$ cat src/rtl/mdu_sequencer.sv
// Sequences MUL/MULTU/DIV/DIVU through the external multi-cycle multiplier/divider,
// stalls the issue stage while the unit works and writes HI/LO once per instruction.
module mdu_sequencer #(
    parameter int TIMEOUT = 64
) (
    input  logic        clk,
    input  logic        rst,
    input  logic        mul_enable,
    input  logic        div_enable,
    input  logic        mul_signed,
    input  logic        div_signed,
    input  logic [31:0] op_a,
    input  logic [31:0] op_b,
    input  logic        flush,
    output logic        mul_start,
    output logic        div_start,
    output logic        unit_signed,
    output logic [31:0] unit_a,
    output logic [31:0] unit_b,
    input  logic        mul_done,
    input  logic [31:0] mul_hi,
    input  logic [31:0] mul_lo,
    input  logic        div_done,
    input  logic [31:0] div_quot,
    input  logic [31:0] div_rem,
    output logic        stall,
    output logic        hi_we,
    output logic        lo_we,
    output logic [31:0] hi_wdata,
    output logic [31:0] lo_wdata,
    output logic        timeout_err
);

    localparam int CW = (TIMEOUT > 1) ? $clog2(TIMEOUT) : 1;

    typedef enum logic [1:0] {
        IDLE,
        MWAIT,
        DWAIT,
        WB
    } state_t;

    state_t        state_q;
    logic [CW-1:0] cnt_q;
    logic          mul_start_q;
    logic          div_start_q;
    logic          signed_q;
    logic [31:0]   a_q;
    logic [31:0]   b_q;
    logic          we_q;
    logic [31:0]   hi_q;
    logic [31:0]   lo_q;
    logic          tout_q;

    logic issue;
    logic time_up;

    assign issue   = (state_q == IDLE) && (mul_enable || div_enable) && !flush;
    assign time_up = (cnt_q == CW'(TIMEOUT - 1));

    // Stall must cover the issue cycle itself, so it cannot wait for the state register.
    assign stall = issue || (state_q == MWAIT) || (state_q == DWAIT);

    // Pulses (start, write strobe, timeout) default low and are raised only on the
    // transition that owns them, so each lasts exactly one cycle.
    always_ff @(posedge clk) begin
        if (rst) begin
            state_q     <= IDLE;
            cnt_q       <= '0;
            mul_start_q <= 1'b0;
            div_start_q <= 1'b0;
            signed_q    <= 1'b0;
            a_q         <= '0;
            b_q         <= '0;
            we_q        <= 1'b0;
            hi_q        <= '0;
            lo_q        <= '0;
            tout_q      <= 1'b0;
        end else begin
            mul_start_q <= 1'b0;
            div_start_q <= 1'b0;
            we_q        <= 1'b0;
            tout_q      <= 1'b0;
            case (state_q)
                IDLE: begin
                    if (issue) begin
                        a_q   <= op_a;
                        b_q   <= op_b;
                        cnt_q <= '0;
                        if (mul_enable) begin
                            signed_q    <= mul_signed;
                            mul_start_q <= 1'b1;
                            state_q     <= MWAIT;
                        end else begin
                            signed_q <= div_signed;
                            // Divide-by-zero retires through WB without touching HI/LO.
                            if (op_b != 32'd0) begin
                                div_start_q <= 1'b1;
                                state_q     <= DWAIT;
                            end else begin
                                state_q <= WB;
                            end
                        end
                    end
                end
                MWAIT, DWAIT: begin
                    cnt_q <= cnt_q + 1'b1;
                    if (flush) begin
                        state_q <= IDLE;
                    end else if ((state_q == MWAIT) && mul_done) begin
                        hi_q    <= mul_hi;
                        lo_q    <= mul_lo;
                        we_q    <= 1'b1;
                        state_q <= WB;
                    end else if ((state_q == DWAIT) && div_done) begin
                        hi_q    <= div_rem;
                        lo_q    <= div_quot;
                        we_q    <= 1'b1;
                        state_q <= WB;
                    end else if (time_up) begin
                        tout_q  <= 1'b1;
                        state_q <= IDLE;
                    end
                end
                WB: begin
                    state_q <= IDLE;
                end
                default: begin
                    state_q <= IDLE;
                end
            endcase
        end
    end

    assign mul_start   = mul_start_q;
    assign div_start   = div_start_q;
    assign unit_signed = signed_q;
    assign unit_a      = a_q;
    assign unit_b      = b_q;
    assign hi_we       = we_q;
    assign lo_we       = we_q;
    assign hi_wdata    = hi_q;
    assign lo_wdata    = lo_q;
    assign timeout_err = tout_q;

endmodule

$ cat config.mk
export PLATFORM = asap7
export DESIGN_NAME = mdu_sequencer
export DESIGN_NICKNAME = d
export VERILOG_FILES = /design/src/rtl/mdu_sequencer.sv
export SDC_FILE = /design/constraint.sdc
export NUM_CORES = 1
export LEC_CHECK = 0
export BUFFER_PORTS_ARGS = -buffer_cell BUFx2_ASAP7_75t_R
export CAP_MARGIN = 20
export CORE_MARGIN = 1.5
export CORE_UTILIZATION = 35
export CORNER = BC
export CTS_BUF_LIST = BUFx2_ASAP7_75t_R
export CTS_CLUSTER_SIZE = 8
export DETAILED_ROUTE_END_ITERATION = 10
export HOLD_SLACK_MARGIN = 6.0
export MAX_ROUTING_LAYER = M5
export SYNTH_ARGS = -nofsm -noshare
export SYNTH_HDL_FRONTEND = slang
export SYNTH_SLANG_ARGS = --single-unit
$ cat constraint.sdc
# times in ps, capacitances in fF
create_clock -name clk -period 490 [get_ports clk]
set_input_delay 0 -clock clk [delete_from_list [all_inputs] [get_ports clk]]
set_output_delay 0 -clock clk [all_outputs]
set_load 0.5 [all_outputs]
Yosys cells after proc, flatten, opt, wreduce, memory -nomap -nowiden
Index checks and enable logic that the tools add are counted.

Bitwise operators: 4. Reductions and logical operators: 21. Add/sub/neg operators: 1. Multiplexer cells: 20. Equality and inequality tests: 6.

Operators by type and width (count): 32-bit 2-to-1 mux (4); 32-bit nonzero test (1); 2-bit 2-to-1 mux (6); 6-bit case mux with 2 select lines (1); 1-bit 2-to-1 mux (7); 6-bit by 1-bit adder with 6-bit output, second input constant (1); 6-bit == test, second input constant (1); 6-bit 2-to-1 mux (1); 2-bit case mux with 3 select lines (1); 2-bit AND reduction (3); 3-bit OR reduction (2); 5-bit inequality test, second input constant (1); 5-bit OR reduction (1); 2-bit == test, second input constant (2); 1-bit logical AND (4); 1-bit inverter (4); 2-bit nonzero test (2); 4-bit OR reduction (1); 1-bit logical OR (3); 3-bit AND reduction (1); 2-bit by 1-bit == test with 1-bit output, second input constant (1); 2-bit zero test (1); 2-bit inequality test, second input constant (1); 2-bit OR reduction (1); 1-bit zero test (1).

Word-level logic and storage cells: 63. Flip-flop bits (word level): 141.

Depth between registers and ports, before layout
Gate-level depths: netlist of run 1.

Word-level depth: 6. Gate-level depth with buffers: 8.

Worst setup path after synthesis of run 1
No wires, ideal clock.

Path kind: register to register. Start point: register state_q[1]. End point: register hi_q[0] (netlist: hi_wdata[0]). Path buffers: 3. Library setup time: 10.1 ps. Cell stages (with the launch flop): 9. Slack: 298.7 ps. Data arrival time: 181.2 ps. Required time: 479.9 ps. Cells stage by stage: DFFHQNx1 -> BUFx6f -> INVx4 -> OR3x1 -> AO21x1 -> BUFx6f -> BUFx6f -> OR3x1 -> OA211x2.

Word-level cells in the longest chain between the ends: 4. Elaborated cells on any way between the ends: 8.

RTL lines: start: declaration (line 43) `state_t state_q;`; start signal: assignment (line 68) `state_q <= IDLE;`; start signal: assignment (line 93) `state_q <= MWAIT;`; start signal: assignment (line 99) `state_q <= DWAIT;`; 2-bit by 1-bit == test with 1-bit output or 2-bit == test (tied branches) (line 84, 110, 115); 1-bit logical AND (on tied branches) (line 110, 115); 2-bit nonzero test (no line); 3-bit AND reduction (no line); end signal: assignment (line 111) `hi_q <= mul_hi;`; end signal: assignment (line 116) `hi_q <= div_rem;`; end: declaration (line 51) `logic [31:0] hi_q;`.

Several ways; a longest one is shown, not always the timed one. A chain may end at the register's enable or synchronous reset.

Worst setup path in the final report of run 1
Start point: register state_q[1]. End point: register b_q[12] (netlist: unit_b[12]).

Word-level cells in the longest chain between the ends: 4.

RTL lines: 2-bit zero test * (line 58, 84); 1-bit logical AND (2 in series) (line 58) `assign issue = (state_q == IDLE) && (mul_enable || div_enable) && !flush;`; 2-bit AND reduction (no line) *; end signal: assignment (line 88) `b_q <= op_b;`; end: declaration (line 49) `logic [31:0] b_q;`.

Mark *: on every way between the ends. The rest lies on a longest branch, timed or not.

==> flow_summary_export.csv, run 1 <==
group,metric,value,unit
detailed_routing,drtIter0Drc,235,
cells_and_area,area_growth,69.59,%
power,ir_drop,2.754,mV
logic_synthesis,synthDistinctLibCells,27,
hold_path,hold_path_depth,4,
worst_setup_path,cp.arrival,361,ps
worst_setup_path,rr_endpoint,"unit_b[12]",
clocking,clock_sinks,141,
cells_and_area,nFillCells,1370,
clocking,ctsHoldBuffers,250,
hold_path,holdPathEnd,"lo_wdata[11]",
logic_synthesis,syn_nets,1000,
timing,hold_ws,-11.18,ps
die,core,273.9,um2
flow_run,max_cap_viol_count,0,
clocking,htree_levels,4,
logic_synthesis,yosys.area.top_type,"DFFHQNx1",
logic_synthesis,yosys_warnings,1,
placed_design,numPortBuffers,335,
clocking,cts_root_buf,"BUFx2",
cells_and_area,layout.nets,1852,
worst_setup_path,r2r_start,"state_q[1]",
logic_synthesis,synthMostInstantiatedCell,"INVx1",
worst_setup_path,path_cells,"NAND2x1 > OR3x2 > BUFx3 > NAND2x1 > OA211x2 > BUFx2",
clocking,clk_latency,61,ps
timing,max_slew.worst_pin.slew,262.5,ps
global_route,track_usage,0.1217,
logic_synthesis,ys_seq_area_frac,0.4232,
logic_synthesis,synth-async-reset-ratio,0,
clocking,cts_buffers,17,
timing,fmax,3239,MHz
logic_synthesis,synth_top_area_frac,0.4232,
detailed_routing,drc,0,
worst_setup_path,startpoint_type,"register",
timing,setup_viol_count_final,0,
worst_setup_path,crit_family,"simple AND/OR/NAND/NOR gates",
logic_synthesis,netlist_top_cells_area,"DFFHQNx1 42%, OA211x2 16%, AND2x2 12%",
logic_synthesis,syn_avg_cell_area,0.1216,um2
detailed_routing,drt-total-wl,3.361,mm
detailed_routing,viasPerCell,5.984,
logic_synthesis,synth_ff_type,"DFFHQNx1",
worst_setup_path,cp_slowest_cell,"DFFHQNx1",
timing,rsz0062_at_grt,"no",
logic_synthesis,syn_area,97.15,um2
clocking,clockBufferDepth,2,
clocking,cts_tree,"done",
die,dieHeight,19.66,um
timing,final_hold_viol_count,29,
global_route,grt_remaining_overflow,0,
worst_setup_path,cp_num_buf_inv,2,
global_route,grt_pass1_wl,4.648,mm
outcome,run_status,"finished with violations",
outcome,violations,"hold timing",
power,cellLeakagePower,114.3,nW
detailed_routing,num_vias,10688,
logic_synthesis,syn_inst,799,
detailed_routing,wl_per_cell,1.882,um
timing,skew,5.307,ps
clocking,post-cts-setup-buffers,0,
cells_and_area,layout-drive-gt1-share,0.7458,
worst_setup_path,cp_slowest_stage_delay,68,ps
hold_path,worstHoldStart,"mul_lo[11]",
placed_design,dp_hpwl,2.035,mm
worst_setup_path,path_class,"register to register",
timing,report.final.slew_viol_count,0,
hold_path,min_path_type,"input pin to register",
timing,period_needed,308.7,ps
worst_setup_path,crit_top_cell,"NAND2x1",
worst_setup_path,rr_worst_depth,6,
detailed_routing,detail-route-antenna-nets,0,
die,die_area,386.5,um2
timing,finalSetupTns,0,ps
detailed_routing,firstDrtPassIters,4,
die,ios,336,
global_route,grt_pass1_vias,8871,
worst_setup_path,crit_required,543,ps
timing,slew-limit-headroom,0.1797,
worst_setup_path,ff2ff_setup_slack,181,ps
worst_setup_path,worst_setup_path_end_kind,"register",
die,start_util,0.3546,
die,std_cell_rows,61,
die,die_w,19.66,um
logic_synthesis,synth_seq_cells,141,
cells_and_area,antenna_cells,0,
placed_design,gp_congestion,0.6113,
global_route,grt_max_degree,99,
worst_setup_path,path_max_fanout,49,
timing,min_period_over_period,0.6300,
power,p_per_area,7499,nW/um2
clocking,post_cts_resized,0,
clocking,path_clk_slew,32,ps
logic_synthesis,synth_common_cells,"142 x INVx1, 141 x DFFHQNx1, 132 x OA211x2",
power by group:
part,internal (mW),switching (mW)
registers,0.505,0.0213
logic,0.267,0.165
clock network,0.0749,0.201
total,0.847,0.388
tightest hold or removal path: stages:
cell and delay (ps):
BUFx2 10, AND2x2 13, OR3x1 10, OA211x2 16
stage by stage:
| stage | util | std cells | area (um2) | setup WS, ps | total power [mW] |
|---|---|---|---|---|---|
| after detailed placement | 0.4403 | 1204 | 120.6 | 198.8 | 0.8487 |
| after CTS | 0.5216 | 1486 | 142.9 | 194.7 | 1.176 |
| after global routing | 0.6014 | 1786 | 164.8 | 169.4 | 1.276 |
| after global placement | 0.4403 | 1204 | 120.6 | 202.4 | 0.8487 |
| after floorplan | - | 799 | 97.15 | 298.7 | 0.7499 |
| final | 0.6014 | 1786 | 164.8 | 181.3 | 1.236 |
per-layer routing:
metal / global-route usage / wire length, um / vias to the layer above
M1: - / - / 4300
M2: 0.2119 / 1245 / 5453
M3: 0.1618 / 1461 / 786
M4: 0.05562 / 486 / 149
M5: 0.03378 / 168 / 0
M6: - / 0 / 0
M7: - / 0 / -
kinds of logic (layout without fill, tap and decap cells):
logic type	Yosys count	after routing	synth area share
flip-flops	141	141	0.4232
AO/OA/AOI/OAI	153	153	0.1830
XOR/XNOR	2	2	0.003302
buffers and inverters	204	1069	0.1193
AND/OR/NAND/NOR	299	299	0.2712
sequential cells by signal, indices dropped and copies added, names as in the netlist, 2 cells and up:
register  cells
unit_a       32
lo_wdata     32
cnt_q         6
unit_b       32
hi_wdata     32
state_q       2
layout make-up:
cell class,instances,area (um2),area share
repair buffers,893,65.22,0.3958
flip-flops and latches,141,41.12,0.2496
well taps,122,3.558,0.02159
clock buffers,17,1.239,0.007522
multi-input cells,454,44.45,0.2698
clock inverters,15,2.799,0.01699
inverters,144,6.371,0.03867
worst max path at each step:
stage	to	slack, ps	start	depth (start not counted)
after floorplan	hi_wdata[0]	299	state_q[1]	8
after global placement	unit_b[0]	202	state_q[1]	5
after detailed placement	unit_b[0]	199	state_q[1]	5
after CTS	unit_b[16]	195	state_q[1]	6
after global routing	unit_b[16]	169	state_q[1]	6
final	unit_b[12]	181	state_q[1]	6
layout by cell type (no fill, tap or decap), types with 7 or more instances in the layout:
cell      count
OR3x1        73
AO21x1        7
BUFx3         8
INVx1       141
DFFHQNx1    141
OR4x1         9
NAND2x1      29
AND2x2      131
OR2x2        44
BUFx2       902
OA211x2     132
(Power assumes the default switching activity.)
==> inputs of run 2 (changes only) <==
Clock period 490 ps to 280 ps, I/O delays scaled along.
==> run 2 against run 1 <==
Net effect:
- the run still ends with hold timing unresolved
- wire length up 1.0%
- global-route usage up 0.12 points
- die area unchanged
- via count up 0.32%
- combinational power up 74%
- hold slack better by 0.087 ps
- count of clock-buffer cells in the layout unchanged
- clock power up 78%
- sequential share of layout area down 0.14 points
- register-to-register slack worse by 170 ps
- setup slack worse by 170 ps
- critical endpoint is now hi_wdata[18]
==> flow_summary_export.csv, run 2 (synthesis results as in run 1) <==
group,metric,value,unit
timing,fmax,3718,MHz
detailed_routing,drtIter0Drc,240,
detailed_routing,drc,0,
worst_setup_path,rr_worst_depth,9,
clocking,post-cts-setup-buffers,0,
cells_and_area,multi_input_area,44.45,um2
detailed_routing,wl_per_cell,1.897,um
power,p_per_area,13080,nW/um2
worst_setup_path,worst_setup_path_end_kind,"register",
worst_setup_path,r2r_start,"state_q[1]",
worst_setup_path,path_class,"register to register",
global_route,grt_pass1_vias,8970,
detailed_routing,drt-total-wl,3.396,mm
cells_and_area,nFillCells,1396,
power,ir_drop,5.156,mV
worst_setup_path,crit_required,342,ps
worst_setup_path,rr_endpoint,"hi_wdata[18]",
clocking,ctsHoldBuffers,250,
clocking,clockBufferDepth,2,
timing,max_slew.worst_pin.slew,95.36,ps
cells_and_area,seqCellArea,41.12,um2
timing,period_needed,269.0,ps
worst_setup_path,cp_slowest_cell,"DFFHQNx1",
clocking,cts_tree,"done",
outcome,run_status,"finished with violations",
timing,slew-limit-headroom,0.7020,
placed_design,placedCellCount,1209,
timing,setup_viol_count_final,0,
timing,rsz0062_at_grt,"no",
cells_and_area,area_growth,70.54,%
clocking,clock_sinks,141,
worst_setup_path,crit_top_cell,"BUFx2",
timing,finalSetupTns,0,ps
clocking,path_clk_slew,35,ps
timing,hold_ws,-11.09,ps
global_route,grt_max_degree,66,
detailed_routing,viasPerCell,5.990,
clocking,htree_levels,4,
hold_path,min_path_type,"input pin to register",
hold_path,hold_path_depth,3,
detailed_routing,detail-route-antenna-nets,0,
clocking,cts_buffers,17,
worst_setup_path,cp.arrival,331,ps
timing,report.final.slew_viol_count,0,
power,cellLeakagePower,115.5,nW
cells_and_area,layout-drive-gt1-share,0.7464,
global_route,grt_pass1_wl,4.687,mm
hold_path,worstHoldStart,"flush",
flow_run,max_cap_viol_count,0,
cells_and_area,final_cell_mix,"901 x BUFx2, 141 x INVx1, 141 x DFFHQNx1",
timing,timing.final.ws_setup,11.04,ps
outcome,violations,"hold timing",
worst_setup_path,ff2ff_setup_slack,11,ps
detailed_routing,firstDrtPassIters,4,
placed_design,place_ws,35.34,ps
timing,skew,7.453,ps
die,std_cell_rows,61,
worst_setup_path,startpoint_type,"register",
placed_design,dp_hpwl,2.129,mm
worst_setup_path,path_max_fanout,65,
die,die_area,386.5,um2
clocking,cts_root_buf,"BUFx2",
cells_and_area,antenna_cells,0,
timing,final_hold_viol_count,30,
placed_design,gp_congestion,0.6048,
cells_and_area,layout.nets,1856,
cells_and_area,final_cells,1790,
die,ios,336,
die,start_util,0.3546,
global_route,grt_remaining_overflow,0,
timing,min_period_over_period,0.9606,
clocking,post_cts_resized,0,
die,die_w,19.66,um
detailed_routing,num_vias,10722,
worst_setup_path,cp_slowest_stage_delay,69,ps
placed_design,numPortBuffers,335,
hold_path,holdPathEnd,"lo_wdata[9]",
cells_and_area,final_common_cell,"BUFx2",
die,core,273.9,um2
global_route,track_usage,0.1229,
die,dieHeight,19.66,um
clocking,clk_latency,63,ps
worst_setup_path,path_cells,"INVx4 > OR3x1 > BUFx6f > AND2x2 > BUFx2 > OR3x1 > BUFx2 > OA211x2 > BUFx2",
==> run 2: metrics by stage <==
step / power (mW) / utilization / area [um2]
finish: 2.167 / 0.6048 / 165.7
global route: 2.235 / 0.6048 / 165.7
CTS: 2.061 / 0.5252 / 143.9
detailed placement: 1.485 / 0.4438 / 121.6
global placement: 1.484 / 0.4438 / 121.6
floorplan: 1.312 / - / 97.15
==> run 2: worst max-delay path by stage <==
stage                    start           end  cells past startpoint
CTS                 state_q[1]         stall                      4
finish              state_q[1]  hi_wdata[18]                      9
detailed placement  state_q[1]   hi_wdata[9]                      6
global placement    state_q[1]   hi_wdata[3]                      6
floorplan           state_q[1]   hi_wdata[0]                      8
global route        state_q[1]         stall                      4
==> run 2: worst max-delay path, delay by kind of cell (launching register included) <==
family | cells | cell delay (ps)
DFF | 1 | 69
AOI/OAI and AO/OA | 1 | 24
buffers and inverters | 5 | 75
and+or+nand+nor | 3 | 74
==> run 2: routing by layer <==
| metal | global-route usage | vias to the layer above | wire length, um |
|---|---|---|---|
| M7 | - | - | 0 |
| M6 | - | 0 | 0 |
| M3 | 0.1634 | 760 | 1506 |
| M5 | 0.04064 | 0 | 181 |
| M1 | - | 4308 | - |
| M4 | 0.04287 | 151 | 459 |
| M2 | 0.2205 | 5503 | 1248 |
==> run 2: power breakdown <==
group / switching [mW] / leakage, nW / internal (mW) / total, mW
combinational: 0.291 / 90.5 / 0.463 / 0.754
clock: 0.358 / 2.00 / 0.133 / 0.491
sequential: 0.0377 / 23.0 / 0.884 / 0.922
total: 0.686 / 115 / 1.48 / 2.17
==> run 2: layout make-up <==
cell class | instances | share of cell area
clock buffers | 17 | 0.007480
flip-flops and latches | 141 | 0.2482
inverters | 144 | 0.03846
repair buffers | 897 | 0.3990
clock inverters | 15 | 0.01707
well taps | 122 | 0.02147
multi-input cells | 454 | 0.2683
==> inputs of run 3 (changes only) <==
Clock period 280 ps to 306 ps, I/O delays scaled along.
==> run 3 against run 2 <==
Net effect:
- the flow still finishes with violations (hold timing)
- sequential power fell by 8.6%
- wire length decreased by 1.1%
- final cell count shrank 0.11%
- clock power decreased by 14%
- first-iteration DRC count is 2.9% lower
- via count decreased by 0.69%
- clock skew down 2.2 ps
- power fell by 9.8%
- register-to-register slack improved by 25 ps
- critical path type unchanged
==> flow_summary_export.csv, run 3 (synthesis results as in run 1) <==
group,metric,value,unit
die,core,273.9,um2
clocking,cts_root_buf,"BUFx2",
die,dieHeight,19.66,um
global_route,grt_remaining_overflow,0,
worst_setup_path,path_class,"register to register",
timing,max_slew.worst_pin.slew,229.5,ps
detailed_routing,num_vias,10648,
power,pwr-share-seq,0.431,
cells_and_area,area_growth,69.56,%
clocking,clockBufferDepth,2,
power,p_per_area,11870,nW/um2
worst_setup_path,path_cells,"INVx4 > OR3x1 > BUFx6f > AND2x2 > BUFx2 > OR3x1 > BUFx2 > OA211x2 > BUFx2",
timing,fmax,3709,MHz
die,ios,336,
clocking,htree_levels,4,
power,clkPwrFrac,0.217,
placed_design,place_area,121.3,um2
detailed_routing,drt-total-wl,3.357,mm
cells_and_area,finish.instance_area,164.7,um2
power,p_int,1.349,mW
timing,skew,5.218,ps
placed_design,dp_hpwl,2.040,mm
clocking,path_clk_slew,30,ps
worst_setup_path,crit_top_cell,"BUFx2",
cells_and_area,final_cell_mix,"903 x BUFx2, 141 x INVx1, 141 x DFFHQNx1",
power,combPwrFrac,0.351,
timing,slew-limit-headroom,0.2827,
global_route,track_usage,0.1193,
detailed_routing,wl_m3,1.454,mm
detailed_routing,m4_length,468,um
worst_setup_path,cp.arrival,332,ps
power,switching_share,0.3097,
die,std_cell_rows,61,
detailed_routing,wl_m2,1.253,mm
power,cellLeakagePower,114.8,nW
cells_and_area,final_common_cell,"BUFx2",
global_route,grt_pass1_wl,4.549,mm
timing,finalSetupTns,0,ps
worst_setup_path,crit_required,369,ps
detailed_routing,drc,0,
worst_setup_path,ff2ff_setup_slack,36,ps
placed_design,gp_congestion,0.6024,
cells_and_area,layout-drive-gt1-share,0.7461,
die,die_area,386.5,um2
detailed_routing,viasPerCell,5.955,
die,start_util,0.3546,
die,die_w,19.66,um
outcome,run_status,"finished with violations",
worst_setup_path,cp_slowest_cell,"DFFHQNx1",
worst_setup_path,startpoint_type,"register",
cells_and_area,layout.nets,1854,
placed_design,numPortBuffers,335,
cells_and_area,multi_input_area,44.45,um2
clocking,ctsHoldBuffers,251,
detailed_routing,firstDrtPassIters,4,
cells_and_area,nFillCells,1366,
clocking,cts_buffers,17,
clocking,cts_tree,"done",
timing,report.final.slew_viol_count,0,
outcome,violations,"hold timing",
timing,final_hold_viol_count,12,
timing,setup_viol_count_final,0,
global_route,grt_max_degree,105,
clocking,clk_latency,60,ps
detailed_routing,detail-route-antenna-nets,0,
detailed_routing,drtIter0Drc,233,
timing,hold_ws,-6.065,ps
timing,period_needed,269.6,ps
worst_setup_path,path_max_fanout,65,
worst_setup_path,worst_setup_path_end_kind,"register",
power,ir_drop,4.629,mV
flow_run,max_cap_viol_count,0,
timing,min_period_over_period,0.8812,
detailed_routing,wl_per_cell,1.878,um
hold_path,min_path_type,"input pin to register",
timing,rsz0062_at_grt,"no",
clocking,clock_sinks,141,
worst_setup_path,cp_slowest_stage_delay,67,ps
clocking,post-cts-setup-buffers,0,
clocking,post_cts_resized,0,
power,switching_power,0.6054,mW
global_route,grt_pass1_vias,8657,
cells_and_area,antenna_cells,0,
cells_and_area,seqCellArea,41.12,um2
-- run 3: cell types whose count changed in the layout (fill, tap and decap cells not counted), sizes merged --
cell	before	now
BUF	914	913
CKINVDC	6	3
INV	153	155
-- run 3: path summary, 6_finish.rpt --
path	cells after the start	from	to
max reg2reg	9	state_q[1]	hi_wdata[16]
min reg2reg	1	cnt_q[4]	cnt_q[4]
min	6	mul_done	timeout_err
max	9	state_q[1]	hi_wdata[16]
-- run 3: per-layer routing --
metal / up-vias / share of wire / GRT usage
M4: 159 / 0.14 / 0.04839
M3: 794 / 0.43 / 0.1583
M5: 0 / 0.054 / 0.03492
M7: - / 0 / -
M2: 5391 / 0.37 / 0.2123
M6: 0 / 0 / -
M1: 4304 / - / -
-- run 3: layout make-up --
| cell class | count | area share |
|---|---|---|
| Clock inverter | 14 | 0.01213 |
| Timing Repair Buffer | 895 | 0.4002 |
| Clock buffer | 18 | 0.007966 |
| Inverter | 144 | 0.03868 |
| Tap cell | 122 | 0.02160 |
| Multi-Input combinational cell | 454 | 0.2699 |
| Sequential cell | 141 | 0.2496 |
-- run 3: power by group through the flow --
| stage | Clock, mW | Sequential, mW | Combinational, mW |
|---|---|---|---|
| final | 0.424 | 0.843 | 0.687 |
| after detailed placement | 0 | 0.869 | 0.491 |
| after floorplan | 0 | 0.862 | 0.338 |
| after global routing | 0.454 | 0.847 | 0.719 |
| after CTS | 0.435 | 0.842 | 0.587 |
| after global placement | 0 | 0.869 | 0.490 |
-- run 3: worst max-delay path, delay by kind of cell, from the launching register on --
kind                   cells  cell delay, ps
and+or+nand+nor            3              76
buffers and inverters      5              74
DFF                        1              67
AOI/OAI and AO/OA          1              24
-- run 3: stage by stage --
stage               setup slack [ps]  hold slack, ps  cells  power, mW  utilization
floorplan                      114.7         -0.5375    799      1.201            -
global placement               65.90           19.69   1206      1.359       0.4429
detailed placement             64.58           19.26   1206      1.360       0.4429
CTS                            41.32          -16.31   1489      1.864       0.5218
global route                   31.48          -11.00   1788      2.020       0.6013
finish                         36.36          -6.065   1788      1.955       0.6013
